### src/rtl/frame_out_sched_pkg.sv
// Shared constants and types for the NeoPixel cube frame output path.
package neopixel_pkg;

    localparam int unsigned LED_NUM        = 64;
    localparam int unsigned LAYER_NUM      = 8;
    localparam int unsigned PIXEL_W        = 24;
    localparam int unsigned IDX_W          = 6;
    localparam int unsigned ADDR_W         = IDX_W + 1;
    localparam int unsigned WORD_W         = LAYER_NUM * PIXEL_W;
    localparam int unsigned RST_CYCLES_DEF = 14000;

    typedef enum logic [2:0] {
        ST_IDLE,
        ST_READ,
        ST_LOAD,
        ST_SEND,
        ST_DRAIN,
        ST_LATCH
    } sched_state_t;

endpackage

### src/rtl/frame_out_sched_if.sv
// Bus bundle between the frame scheduler, the layer RAM read port and the
// encoder bank. master = scheduler side, slave = RAM/encoder/writer side.
interface frame_out_sched_if
    import neopixel_pkg::*;
();

    logic                frame_rdy_in;
    logic                ram_rd_en_out;
    logic [ADDR_W-1:0]   ram_rd_addr_out;
    logic [WORD_W-1:0]   ram_rd_data_in;
    logic                enc_valid_out;
    logic [WORD_W-1:0]   enc_data_out;
    logic                enc_ready_in;
    logic                enc_idle_in;
    logic                busy_out;
    logic                frame_done_out;
    logic                bank_sel_out;

    modport master (
        input  frame_rdy_in,
        output ram_rd_en_out,
        output ram_rd_addr_out,
        input  ram_rd_data_in,
        output enc_valid_out,
        output enc_data_out,
        input  enc_ready_in,
        input  enc_idle_in,
        output busy_out,
        output frame_done_out,
        output bank_sel_out
    );

    modport slave (
        output frame_rdy_in,
        input  ram_rd_en_out,
        input  ram_rd_addr_out,
        output ram_rd_data_in,
        input  enc_valid_out,
        input  enc_data_out,
        output enc_ready_in,
        output enc_idle_in,
        input  busy_out,
        input  frame_done_out,
        input  bank_sel_out
    );

endinterface

### src/rtl/frame_out_sched_latch_timer.sv
// Loadable down-counter with a zero flag, used to time the WS2812 latch gap.
module latch_timer #(
    parameter int unsigned CNT_W = 15
) (
    input  logic             clk_in,
    input  logic             rst_n_in,
    input  logic             load_in,
    input  logic [CNT_W-1:0] load_val_in,
    input  logic             dec_in,
    output logic             zero_out
);

    logic [CNT_W-1:0] count;

    // Load has priority; decrement saturates at zero.
    always_ff @(posedge clk_in or negedge rst_n_in) begin
        if (!rst_n_in) begin
            count <= '0;
        end else if (load_in) begin
            count <= load_val_in;
        end else if (dec_in && (count != '0)) begin
            count <= count - CNT_W'(1);
        end
    end

    assign zero_out = (count == '0);

endmodule

### src/rtl/frame_out_sched.sv
// Frame output scheduler: walks LED indices 0..63, reads all layers in
// parallel, hands each pixel word to the encoders over valid/ready, then
// enforces the latch gap. Define FRAME_DBUF_EN for double-buffered RAM banks.
module frame_out_sched
    import neopixel_pkg::*;
#(
    parameter int unsigned RST_CYCLES = RST_CYCLES_DEF
) (
    input  logic              clk_in,
    input  logic              rst_n_in,
    frame_out_sched_if.master bus
);

    localparam int unsigned      CNT_W      = $clog2(RST_CYCLES) + 1;
    localparam logic [CNT_W-1:0] LATCH_LOAD = CNT_W'(RST_CYCLES - 1);
    localparam logic [IDX_W-1:0] LAST_IDX   = IDX_W'(LED_NUM - 1);

    sched_state_t      state;
    logic [IDX_W-1:0]  idx;
    logic              pend;
    logic              rd_bank;
    logic              start_frame;
    logic              tmr_load;
    logic              tmr_dec;
    logic              tmr_zero;

    logic              rd_en_q;
    logic [ADDR_W-1:0] rd_addr_q;
    logic              valid_q;
    logic [WORD_W-1:0] data_q;
    logic              busy_q;
    logic              done_q;

`ifdef FRAME_DBUF_EN
    // bank is the writer's bank; the reader uses the other one.
    logic              bank;
    assign rd_bank          = bank;
    assign bus.bank_sel_out = bank;
`else
    assign rd_bank          = 1'b0;
    assign bus.bank_sel_out = 1'b0;
`endif

    // A frame starts from IDLE, or straight out of the final latch cycle.
    always_comb begin
        start_frame = 1'b0;
        case (state)
            ST_IDLE:  start_frame = bus.frame_rdy_in || pend;
            ST_LATCH: start_frame = tmr_zero && (bus.frame_rdy_in || pend);
            default:  start_frame = 1'b0;
        endcase
    end

    // Latch gap timer control.
    always_comb begin
        tmr_load = (state == ST_DRAIN) && bus.enc_idle_in;
        tmr_dec  = (state == ST_LATCH) && !tmr_zero;
    end

    latch_timer #(
        .CNT_W (CNT_W)
    ) u_latch_timer (
        .clk_in      (clk_in),
        .rst_n_in    (rst_n_in),
        .load_in     (tmr_load),
        .load_val_in (LATCH_LOAD),
        .dec_in      (tmr_dec),
        .zero_out    (tmr_zero)
    );

    // Scheduler FSM with registered outputs; frame start overrides the
    // LATCH exit so a back-to-back frame skips IDLE.
    always_ff @(posedge clk_in or negedge rst_n_in) begin
        if (!rst_n_in) begin
            state     <= ST_IDLE;
            idx       <= '0;
            pend      <= 1'b0;
            rd_en_q   <= 1'b0;
            rd_addr_q <= '0;
            valid_q   <= 1'b0;
            data_q    <= '0;
            busy_q    <= 1'b0;
            done_q    <= 1'b0;
`ifdef FRAME_DBUF_EN
            bank      <= 1'b0;
`endif
        end else begin
            rd_en_q <= 1'b0;
            done_q  <= 1'b0;
            pend    <= start_frame ? 1'b0
                                   : (pend | (bus.frame_rdy_in && (state != ST_IDLE)));
            case (state)
                ST_IDLE: begin
                end
                ST_READ: begin
                    state <= ST_LOAD;
                end
                ST_LOAD: begin
                    data_q  <= bus.ram_rd_data_in;
                    valid_q <= 1'b1;
                    state   <= ST_SEND;
                end
                ST_SEND: begin
                    if (bus.enc_ready_in) begin
                        valid_q <= 1'b0;
                        if (idx == LAST_IDX) begin
                            state <= ST_DRAIN;
                        end else begin
                            idx       <= idx + IDX_W'(1);
                            rd_en_q   <= 1'b1;
                            rd_addr_q <= {rd_addr_q[ADDR_W-1], idx + IDX_W'(1)};
                            state     <= ST_READ;
                        end
                    end
                end
                ST_DRAIN: begin
                    if (bus.enc_idle_in) begin
                        state <= ST_LATCH;
                    end
                end
                ST_LATCH: begin
                    if (tmr_zero) begin
                        done_q <= 1'b1;
                        if (!start_frame) begin
                            state  <= ST_IDLE;
                            busy_q <= 1'b0;
                        end
                    end
                end
                default: begin
                    state   <= ST_IDLE;
                    busy_q  <= 1'b0;
                    valid_q <= 1'b0;
                end
            endcase
            if (start_frame) begin
                state     <= ST_READ;
                idx       <= '0;
                rd_en_q   <= 1'b1;
                rd_addr_q <= {rd_bank, {IDX_W{1'b0}}};
                busy_q    <= 1'b1;
`ifdef FRAME_DBUF_EN
                bank      <= ~bank;
`endif
            end
        end
    end

    assign bus.ram_rd_en_out   = rd_en_q;
    assign bus.ram_rd_addr_out = rd_addr_q;
    assign bus.enc_valid_out   = valid_q;
    assign bus.enc_data_out    = data_q;
    assign bus.busy_out        = busy_q;
    assign bus.frame_done_out  = done_q;

endmodule

### src/flat_wrapper.sv
// flat-port wrapper written by rule: the top's interface ports become plain ports
module frame_out_sched_flat import neopixel_pkg::*;
#(
    parameter int unsigned RST_CYCLES = RST_CYCLES_DEF
)
  (clk_in, rst_n_in, bus_frame_rdy_in, bus_ram_rd_en_out, bus_ram_rd_addr_out, bus_ram_rd_data_in, bus_enc_valid_out, bus_enc_data_out, bus_enc_ready_in, bus_enc_idle_in, bus_busy_out, bus_frame_done_out, bus_bank_sel_out);
  frame_out_sched_if bus_i ();
  input  logic clk_in;
  input  logic rst_n_in;
  input wire logic [$bits(bus_i.frame_rdy_in)-1:0] bus_frame_rdy_in;
  output wire logic [$bits(bus_i.ram_rd_en_out)-1:0] bus_ram_rd_en_out;
  output wire logic [$bits(bus_i.ram_rd_addr_out)-1:0] bus_ram_rd_addr_out;
  input wire logic [$bits(bus_i.ram_rd_data_in)-1:0] bus_ram_rd_data_in;
  output wire logic [$bits(bus_i.enc_valid_out)-1:0] bus_enc_valid_out;
  output wire logic [$bits(bus_i.enc_data_out)-1:0] bus_enc_data_out;
  input wire logic [$bits(bus_i.enc_ready_in)-1:0] bus_enc_ready_in;
  input wire logic [$bits(bus_i.enc_idle_in)-1:0] bus_enc_idle_in;
  output wire logic [$bits(bus_i.busy_out)-1:0] bus_busy_out;
  output wire logic [$bits(bus_i.frame_done_out)-1:0] bus_frame_done_out;
  output wire logic [$bits(bus_i.bank_sel_out)-1:0] bus_bank_sel_out;
  assign bus_i.frame_rdy_in = bus_frame_rdy_in;
  assign bus_ram_rd_en_out = bus_i.ram_rd_en_out;
  assign bus_ram_rd_addr_out = bus_i.ram_rd_addr_out;
  assign bus_i.ram_rd_data_in = bus_ram_rd_data_in;
  assign bus_enc_valid_out = bus_i.enc_valid_out;
  assign bus_enc_data_out = bus_i.enc_data_out;
  assign bus_i.enc_ready_in = bus_enc_ready_in;
  assign bus_i.enc_idle_in = bus_enc_idle_in;
  assign bus_busy_out = bus_i.busy_out;
  assign bus_frame_done_out = bus_i.frame_done_out;
  assign bus_bank_sel_out = bus_i.bank_sel_out;
  frame_out_sched #(.RST_CYCLES(RST_CYCLES)) u_core (.clk_in(clk_in), .rst_n_in(rst_n_in), .bus(bus_i));
endmodule
### config.mk
export PLATFORM = ihp-sg13g2
export DESIGN_NAME = frame_out_sched_flat
export DESIGN_NICKNAME = d
export VERILOG_FILES = /design/src/rtl/frame_out_sched_pkg.sv /design/src/rtl/frame_out_sched_if.sv /design/src/rtl/frame_out_sched_latch_timer.sv /design/src/rtl/frame_out_sched.sv /design/src/flat_wrapper.sv
export SDC_FILE = /design/constraint.sdc
export NUM_CORES = 1
export LEC_CHECK = 0
export BUFFER_PORTS_ARGS = -buffer_cell sg13g2_buf_2
export CAP_MARGIN = 10
export CORE_MARGIN = 20
export CORE_UTILIZATION = 53
export DETAILED_ROUTE_END_ITERATION = 10
export HOLD_SLACK_MARGIN = 0.08
export PLACE_DENSITY = 0.95
export SLEW_MARGIN = 20
export SYNTH_ARGS = -nofsm -noshare
export SYNTH_HDL_FRONTEND = slang
export SYNTH_SLANG_ARGS = --single-unit
### constraint.sdc
create_clock -name clk_in -period 2.3 [get_ports clk_in]
set_input_delay 0.69 -clock clk_in [delete_from_list [all_inputs] [get_ports clk_in]]
set_output_delay 0.69 -clock clk_in [all_outputs]
set_load 0.05 [all_outputs]
==> qor.yml, run 1 <==
drt:
  ant_nets: 0
  dr.pass1.iters: 5
  wl_um: 42550
  post_drt_wl_per_cell_um: 40.21
  vias: 6536
  drc: 0
  drt_iter0_drc: 368
  viasPerCell: 6.178
synthesis:
  synth-warning-count: 1
  yosysSeqAreaShare: 0.6790
  ys.flop_type: "dfrbpq_1"
  synthMostInstantiatedCell: "dfrbpq_1"
  ys_ff_latch: 221
  post_synth.cell_area_avg_um2: 27.54
  netlist-cell-type-count: 33
  syn-cell-area_um2: 15940
  synth.area.top_cells: "dfrbpq_1 (68%), mux2_1 (22%), buf_2 (1.1%)"
  synth_top_area_cell: "dfrbpq_1"
  yosysTopAreaCellShare: 0.6790
  postSynthCellCount: 579
  ys_top_cells_by_count: "dfrbpq_1 (221), mux2_1 (193), buf_2 (20), nor2_1 (16), nand3_1 (15)"
floorplanning:
  rows: 45
  ios: 401
  die-area_um2: 45560
  die-width_um: 213.5
  die_height_um: 213.5
  floorplan.initialDensity: 0.5410
  core_um2: 29470
  num_tap_cells: 0
clock_network:
  ctsHoldBuffers: 0
  htree_levels: 2
  cts_tree: "built"
  cts_buffers: 33
  cts_buffer_depth: 3
  cts_setup_buffers: 0
  cts_resized: 0
  clock-sinks: 221
  clk_latency_ns: 0.30
  root_buffer: "buf_8"
  path_clk_slew_ns: 0.03
min_path:
  hold_path.class: "flip-flop to flip-flop"
  whs_path_depth: 1
grt:
  grt_first_pass_wirelength_um: 59620
  grt_max_degree: 9
  grt_pass1_vias: 6773
  overflow: 0
  track_usage: 0.1185
  antenna_found_initial: 0
worst_setup_path:
  worstRegToRegCells: 7
  arrival_ns: 1.66
  crit_start: "u_core.state[1]"
  start_kind: "flip-flop"
  r2r-end: "u_core.bus.enc_data_out[57]"
  crit_end: "u_core.bus.enc_data_out[57]"
  end_kind: "flip-flop"
  path_max_fanout: 8
  reg2reg_slack_ns: 0.82
  path_class: "flip-flop to flip-flop"
  worst_ep_required_time_ns: 2.48
  r2r-start: "u_core.state[1]"
power:
  ir_drop_mv: 8.738
  leakage_nw: 723.5
  p_per_area_nw_per_um2: 859.4
timing:
  hold_viol_final: 0
  rsz0062_at_grt: "false"
  clock_skew_ns: 0.006831
  period_needed_ns: 1.483
  tightest_slew_ns: 0.3084
  fin_crit_sh: 0.6446
  finalSetupTns_ns: 0
  max_freq_ghz: 0.6745
  slew_headroom: 0.8770
  final_max_slew_viol_count: 0
  setup_violations: 0
  worst_slack_ns: 0.8174
  drv_fanout: 0
placed_design:
  io_buffers: 398
  dp_slack_ns: 0.6970
  routabilityCongestion: 0.6190
  dp_hpwl_um: 32910
finish:
  syn_to_final_growth_pct: 34.02
  drive_gt1_frac: 0.4423
  diodes: 0
  fillers: 1060
  nets: 1256
run:
  maxCapViolCount: 0
status:
  outcome: "finished, final reports clean"
==> stage by stage <==
step                instances  instance area, um^2  hold slack [ns]  total power, W  utilization
floorplan                 580                15950           0.2737         0.01288            -
global placement         1023                19950           0.2918         0.01502       0.6769
finish                   1058                21370           0.3153         0.01837       0.7250
CTS                      1058                21370           0.3174         0.01835       0.7250
detailed placement       1024                19960           0.3041         0.01521       0.6771
global route             1058                21370           0.3240         0.01886       0.7250
==> final cells by class <==
class / instances / area (um^2) / area share
Clock buffer: 34 / 1412 / 0.06606
Inverter: 8 / 43.55 / 0.002038
Multi-Input combinational cell: 314 / 4734 / 0.2215
Sequential cell: 221 / 10830 / 0.5066
Tie cell: 2 / 14.52 / 0.0006792
Timing Repair Buffer: 479 / 4340 / 0.2031
==> power by group <==
group / total (W) / switching (W) / internal (W)
Sequential: 0.00834 / 0.000714 / 0.00762
Clock: 0.00302 / 0.00108 / 0.00195
Combinational: 0.00700 / 0.00445 / 0.00255
Total: 0.0184 / 0.00624 / 0.0121
==> kinds of logic after synthesis <==
group / synth area share
and+or+nand+nor: 0.05712
DFF: 0.6790
AOI/OAI and AO/OA: 0.01285
muxes: 0.2196
other: 0.0004552
xor gates and xnor gates: 0.007283
buffers and inverters: 0.02367
==> critical path: stages (launching register included) <==
cell      delay, ns
dfrbpq_1       0.18
inv_1          0.09
nor3_2         0.29
buf_8          0.18
buf_8          0.09
buf_2          0.09
buf_1          0.22
mux2_1         0.23
==> sequential cells by signal, indices dropped and copies added, names as in the netlist <==
signal and cells:
u_core.bus.ram_rd_addr_out 5, u_core.bus.busy_out 1, u_core.bus.frame_done_out 1, u_core.bus.enc_valid_out 1, u_core.u_latch_timer.count 15, u_core.state 3, u_core.pend 1, u_core.bus.ram_rd_en_out 1
u_core.bus.enc_data_out 192, u_core.idx 1
==> worst min path at each step <==
stage | start | end | slack [ns]
2_1_floorplan | u_core.u_latch_timer.count[7] | u_core.u_latch_timer.count[7] | 0.27
3_3_place_gp | u_core.bus.enc_valid_out | u_core.bus.enc_valid_out | 0.29
3_5_place_dp | u_core.idx[5] | u_core.idx[5] | 0.30
4_1_cts | u_core.bus.enc_data_out[153] | u_core.bus.enc_data_out[153] | 0.32
5_1_grt | u_core.bus.enc_data_out[55] | u_core.bus.enc_data_out[55] | 0.32
6_report | u_core.bus.enc_data_out[170] | u_core.bus.enc_data_out[170] | 0.32
==> metal layers <==
metal   routed length [um]  global-route usage  vias up
Metal1                   -                   -     3185
Metal2               23150              0.3072     3215
Metal3               18480              0.1795      136
Metal4                 911            0.001861        0
Metal5                   0                   0        -
==> placed cells by master (no fill, tap or decap), drive strengths merged, types with 7 or more instances in the layout <==
cell | Yosys | layout
a21oi | 7 | 7
buf | 35 | 513
dfrbpq | 221 | 221
inv | 8 | 8
mux2 | 193 | 193
nand2 | 10 | 10
nand2b | 7 | 7
nand3 | 15 | 15
nor2 | 17 | 17
nor3 | 10 | 10
o21ai | 12 | 12
Note: power is estimated with default switching activity, not from simulation.
==> run 2: changes to the inputs <==
--- a/config.mk
+++ b/config.mk
@@ -8,10 +8,10 @@
 export BUFFER_PORTS_ARGS = -buffer_cell sg13g2_buf_2
 export CAP_MARGIN = 10
 export CORE_MARGIN = 20
-export CORE_UTILIZATION = 53
+export CORE_UTILIZATION = 44
 export DETAILED_ROUTE_END_ITERATION = 10
 export HOLD_SLACK_MARGIN = 0.08
-export PLACE_DENSITY = 0.95
+export PLACE_DENSITY = 0.89
 export SLEW_MARGIN = 20
 export SYNTH_ARGS = -nofsm -noshare
 export SYNTH_HDL_FRONTEND = slang
==> constraint.sdc (replaced) <==
create_clock -name clk_in -period 1.3 [get_ports clk_in]
set_input_delay 0.39 -clock clk_in [delete_from_list [all_inputs] [get_ports clk_in]]
set_output_delay 0.39 -clock clk_in [all_outputs]
set_load 0.05 [all_outputs]
==> run 2 against run 1 <==
Effect of this change: global-route usage down 2.7 points; power increased by 76%; critical endpoint is now u_core.u_latch_timer.count[10]; wire length fell by 6.8%; non-clock buffer count rose by 24.
==> qor.yml, run 2 (synthesized netlist as in run 1, its figures left out) <==
drt:
  post_drt_wl_per_cell_um: 36.64  # was 40.21 um
  routed-wl-metal4_um: 426  # was 911 um
  wl_um: 39650  # was 42550 um
  metal2_length_um: 22020  # was 23150 um
  dr_wl_metal3_um: 17200  # was 18480 um
  ant_nets: 0  # unchanged
  drc: 0  # unchanged
  vias: 6357  # was 6536
  viasPerCell: 5.875  # was 6.178
  dr.pass1.iters: 4  # was 5
  drt_iter0_drc: 332  # was 368
floorplanning:
  num_tap_cells: 0  # unchanged
  rows: 49  # was 45
  die-area_um2: 53070  # was 45560 um^2
  die-width_um: 230.4  # was 213.5 um
  floorplan.initialDensity: 0.4529  # was 0.5410
  ios: 401  # unchanged
  core_um2: 35210  # was 29470 um^2
  die_height_um: 230.4  # was 213.5 um
finish:
  syn_to_final_growth_pct: 36.42  # was 34.02%
  final_cell_mix: "buf_2 (429), dfrbpq_1 (218), mux2_1 (193), buf_1 (53), buf_16 (28)"  # was buf_2 (414), dfrbpq_1 (221), mux2_1 (193), buf_1 (57), buf_16 (28)
  fillers: 1581  # was 1060
  nets: 1280  # was 1256
  diodes: 0  # unchanged
  drive_gt1_frac: 0.4612  # was 0.4423
  mostFrequentLayoutCell: "buf_2"  # unchanged
  largest_reg_flops: 192  # unchanged
timing:
  setup_violations: 0  # unchanged
  final_max_slew_viol_count: 0  # unchanged
  finalSetupTns_ns: 0  # unchanged
  period_needed_ns: 1.255  # was 1.483 ns
  slew_headroom: 0.8989  # was 0.8770
  tightest_slew_ns: 0.2536  # was 0.3084 ns
  fin_crit_sh: 0.9654  # was 0.6446
  clock_skew_ns: 0.006592  # was 0.006831 ns
  rsz0062_at_grt: "true"  # was false
  drv_fanout: 0  # unchanged
  max_freq_ghz: 0.7968  # was 0.6745 GHz
  hold_viol_final: 0  # unchanged
  whs_ns: 0.2794  # was 0.3153 ns
  worst_slack_ns: 0.04499  # was 0.8174 ns
clock_network:
  cts_buffer_depth: 3  # unchanged
  root_buffer: "buf_8"  # unchanged
  ctsHoldBuffers: 0  # unchanged
  clk_latency_ns: 0.30  # about the same
  cts_buffers: 33  # unchanged
  htree_levels: 2  # unchanged
  cts_tree: "built"  # unchanged
  path_clk_slew_ns: 0.03  # about the same
  clock-sinks: 221  # unchanged
worst_setup_path:
  path_max_fanout: 4  # was 8
  start_kind: "flip-flop"  # unchanged
  arrival_ns: 1.43  # was 1.66 ns
  end_kind: "flip-flop"  # unchanged
  worst_ep_required_time_ns: 1.47  # was 2.48 ns
  path_class: "flip-flop to flip-flop"  # unchanged
  worstRegToRegCells: 6  # was 7
power:
  p_per_area_nw_per_um2: 1483  # was 859.4 nW/um^2
  ir_drop_mv: 24.92  # was 8.738 mV
  p_total_w: 0.03226  # was 0.01837 W
  leakage_nw: 1048  # was 723.5 nW
grt:
  overflow: 0  # unchanged
  grt_max_degree: 9  # unchanged
  antenna_found_initial: 0  # unchanged
  track_usage: 0.09153  # was 0.1185
  grt_first_pass_wirelength_um: 54780  # was 59620 um
  grt_pass1_vias: 6793  # was 6773
min_path:
  hold_path.class: "input pin to flip-flop"  # was flip-flop to flip-flop
  whs_path_depth: 2  # was 1
placed_design:
  dp_slack_ns: -0.03078  # was 0.6970 ns
  dp_hpwl_um: 31790  # was 32910 um
  routabilityCongestion: 0.6124  # was 0.6190
  io_buffers: 398  # unchanged
status:
  outcome: "finished, final reports clean"  # unchanged
run:
  maxCapViolCount: 0  # unchanged
[run 2: where the power goes]
group	switching, W	internal (W)	total (W)
Clock	0.00187	0.00345	0.00532
Combinational	0.00772	0.00460	0.0123
Sequential	0.00113	0.0135	0.0146
Total	0.0107	0.0215	0.0323
[run 2: through the flow]
step                      instances  area [um^2]    util
after floorplan                 580        15950       -
after global placement         1038        20250  0.5753
after detailed placement       1039        20260  0.5755
after CTS                      1073        21670  0.6156
after global routing           1082        21750  0.6179
final                          1082        21750  0.6179
[run 2: worst paths after layout]
kind / startpoint / end / slack (ns)
max in group asynchronous: rst_n_in / u_core.bus.enc_data_out[150] / 0.28
max reg2reg: u_core.u_latch_timer.count[5] / u_core.u_latch_timer.count[10] / 0.04
min reg2reg: u_core.bus.enc_valid_out / u_core.bus.enc_valid_out / 0.31
max: u_core.u_latch_timer.count[5] / u_core.u_latch_timer.count[10] / 0.04
min: bus_ram_rd_data_in[109] / u_core.bus.enc_data_out[109] / 0.28
min in group asynchronous: rst_n_in / u_core.bus.enc_data_out[168] / 0.36
[run 2: repair_timing]
item                       4_1_cts  5_1_grt
setup endpoints to repair        0        5
setup buffers                    0        9
resized for setup                0        6
[run 2: cell type report]
cell class	instances	area, um^2	area share
Clock buffer	34	1412	0.06489
Multi-Input combinational cell	314	4734	0.2176
Timing Repair Buffer	503	4717	0.2169
Inverter	8	43.55	0.002002
Tie cell	2	14.52	0.0006673
Sequential cell	221	10830	0.4980
[run 2: worst max-delay path, stage by stage (launching register included)]
cell and delay [ns]:
dfrbpq_2 0.18, or4_1 0.25, or4_1 0.28, buf_1 0.09
nor3_1 0.14, xnor2_1 0.13, nand2_1 0.06
[run 2: metal layers]
metal	vias up	global-route usage	part of all wire
Metal5	-	0	0
Metal4	0	0.0003324	0.011
Metal3	105	0.1418	0.43
Metal2	3018	0.2336	0.56
Metal1	3234	-	-
==> run 3: changes to the inputs <==
--- a/config.mk
+++ b/config.mk
@@ -8,10 +8,10 @@
 export BUFFER_PORTS_ARGS = -buffer_cell sg13g2_buf_2
 export CAP_MARGIN = 10
 export CORE_MARGIN = 20
-export CORE_UTILIZATION = 44
+export CORE_UTILIZATION = 53
 export DETAILED_ROUTE_END_ITERATION = 10
 export HOLD_SLACK_MARGIN = 0.08
-export PLACE_DENSITY = 0.89
+export PLACE_DENSITY = 0.95
 export SLEW_MARGIN = 20
 export SYNTH_ARGS = -nofsm -noshare
 export SYNTH_HDL_FRONTEND = slang
==> constraint.sdc (replaced) <==
create_clock -name clk_in -period 1.6 [get_ports clk_in]
set_input_delay 0.48 -clock clk_in [delete_from_list [all_inputs] [get_ports clk_in]]
set_output_delay 0.48 -clock clk_in [all_outputs]
set_load 0.05 [all_outputs]
==> run 3 against run 2 <==
Effect of this change: sequential share of layout area grew 0.87 points; clock-buffer cell count is the same; critical endpoint is now u_core.bus.enc_data_out[110]; highest routed layer is now Metal5; utilization grew 11 points; register-to-register slack gained 0.19 ns.
==> qor.yml, run 3 (synthesized netlist as in run 1, its figures left out) <==
timing:
  slew_headroom: 0.8931  # was 0.8989
  rsz0062_at_grt: "false"  # was true
  drv_fanout: 0  # unchanged
  hold_viol_final: 0  # unchanged
  period_needed_ns: 1.363  # was 1.255 ns
  max_freq_ghz: 0.7335  # was 0.7968 GHz
  worst_slack_ns: 0.2366  # was 0.04499 ns
  finalSetupTns_ns: 0  # unchanged
  setup_violations: 0  # unchanged
  tightest_slew_ns: 0.2681  # was 0.2536 ns
  fin_crit_sh: 0.8521  # was 0.9654
  final_max_slew_viol_count: 0  # unchanged
  clock_skew_ns: 0.006602  # was 0.006592 ns
power:
  ir_drop_mv: 11.40  # was 24.92 mV
  leakage_nw: 720.1  # was 1048 nW
  p_per_area_nw_per_um2: 1238  # was 1483 nW/um^2
floorplanning:
  core_um2: 29470  # was 35210 um^2
  die_height_um: 213.5  # was 230.4 um
  die-width_um: 213.5  # was 230.4 um
  die-area_um2: 45560  # was 53070 um^2
  num_tap_cells: 0  # unchanged
  floorplan.initialDensity: 0.5410  # was 0.4529
  ios: 401  # unchanged
  rows: 45  # was 49
worst_setup_path:
  path_max_fanout: 8  # was 4
  start_kind: "flip-flop"  # unchanged
  arrival_ns: 1.54  # was 1.43 ns
  path_class: "flip-flop to flip-flop"  # unchanged
  worst_ep_required_time_ns: 1.77  # was 1.47 ns
  end_kind: "flip-flop"  # unchanged
min_path:
  hold_path.class: "flip-flop to flip-flop"  # was input pin to flip-flop
clock_network:
  cts_setup_buffers: 0  # unchanged
  cts_tree: "built"  # unchanged
  ctsHoldBuffers: 0  # unchanged
  htree_levels: 2  # unchanged
  clk_latency_ns: 0.30  # about the same
  cts_buffers: 33  # unchanged
  path_clk_slew_ns: 0.03  # about the same
  cts_resized: 0  # unchanged
  cts_buffer_depth: 3  # unchanged
  clock-sinks: 221  # unchanged
  root_buffer: "buf_8"  # unchanged
grt:
  antenna_found_initial: 0  # unchanged
  track_usage: 0.1234  # was 0.09153
  grt_pass1_vias: 6783  # was 6793
  grt_first_pass_wirelength_um: 61250  # was 54780 um
  grt_max_degree: 9  # unchanged
  overflow: 0  # unchanged
drt:
  routed-wl-metal4_um: 1771  # was 426 um
  dr.pass1.iters: 4  # unchanged
  drt_iter0_drc: 389  # was 332
  viasPerCell: 6.341  # was 5.875
  vias: 6734  # was 6357
  wl_um: 44680  # was 39650 um
  post_drt_wl_per_cell_um: 42.07  # was 36.64 um
  drc: 0  # unchanged
  ant_nets: 0  # unchanged
  metal2_length_um: 23960  # was 22020 um
  dr_wl_metal3_um: 18930  # was 17200 um
placed_design:
  dp_hpwl_um: 33510  # was 31790 um
  routabilityCongestion: 0.6151  # was 0.6124
  io_buffers: 398  # unchanged
  postPlaceCellArea_um2: 19960  # was 20260 um^2
  dp_slack_ns: 0.2146  # was -0.03078 ns
finish:
  final_util: 0.7250  # was 0.6179
  fillers: 1093  # was 1581
  final_cell_mix: "buf_2 (416), dfrbpq_1 (221), mux2_1 (193), buf_1 (60), buf_16 (28)"  # was buf_2 (429), dfrbpq_1 (218), mux2_1 (193), buf_1 (53), buf_16 (28)
  final_area_um2: 21370  # was 21750 um^2
  nets: 1260  # was 1280
  diodes: 0  # unchanged
  syn_to_final_growth_pct: 34.01  # was 36.42%
  mostFrequentLayoutCell: "buf_2"  # unchanged
  drive_gt1_frac: 0.4416  # was 0.4612
  largest_reg_flops: 192  # unchanged
run:
  maxCapViolCount: 0  # unchanged
status:
  outcome: "finished, final reports clean"  # unchanged
## run 3: cell count changes in the layout (fill, tap and decap cells not counted)
cell      change
dfrbpq_2      -3
buf_2        -13
buf_8        -12
buf_1         +7
dfrbpq_1      +3
buf_4         -2
## run 3: final timing paths
kind                            startpoint  slack (ns)  depth (start not counted)                           end
min                          u_core.idx[5]        0.31                          2                 u_core.idx[5]
max in group asynchronous         rst_n_in        0.55                          5   u_core.bus.enc_data_out[19]
max                        u_core.state[1]        0.24                          6  u_core.bus.enc_data_out[110]
max reg2reg                u_core.state[1]        0.24                          6  u_core.bus.enc_data_out[110]
min in group asynchronous         rst_n_in        0.56                          2  u_core.bus.enc_data_out[129]
min reg2reg                  u_core.idx[5]        0.31                          2                 u_core.idx[5]
## run 3: cell type report
class	instances	area, um^2	share of cell area
flip-flops and latches	221	10830	0.5067
clock buffers	34	1412	0.06606
tie cells	2	14.52	0.0006793
multi-input cells	314	4734	0.2215
repair buffers	483	4338	0.2030
inverters	8	43.55	0.002038
## run 3: stage by stage
stage / hold WS, ns / total power, W / cells
finish: 0.3066 / 0.02646 / 1062
global placement: 0.2922 / 0.02142 / 1027
floorplan: 0.2737 / 0.01851 / 580
global route: 0.3261 / 0.02710 / 1062
CTS: 0.3093 / 0.02640 / 1062
detailed placement: 0.3008 / 0.02180 / 1028
## run 3: layer usage
layer   global-route usage  share of wire  up-vias
Metal1                   -              -     3189
Metal2              0.3195           0.54     3319
Metal3              0.1809           0.42      224
Metal4             0.01009          0.040        2
Metal5                   0        0.00022        -
## run 3: worst max-delay path, cell delays in order (launching register included)
cell      delay (ns)
dfrbpq_1        0.21
inv_1           0.10
nor3_2          0.18
buf_8           0.14
buf_1           0.11
buf_1           0.26
mux2_1          0.24
## run 3: power breakdown
part / internal, W / switching (W)
clock: 0.00280 / 0.00158
combinational: 0.00358 / 0.00649
sequential: 0.0110 / 0.00105
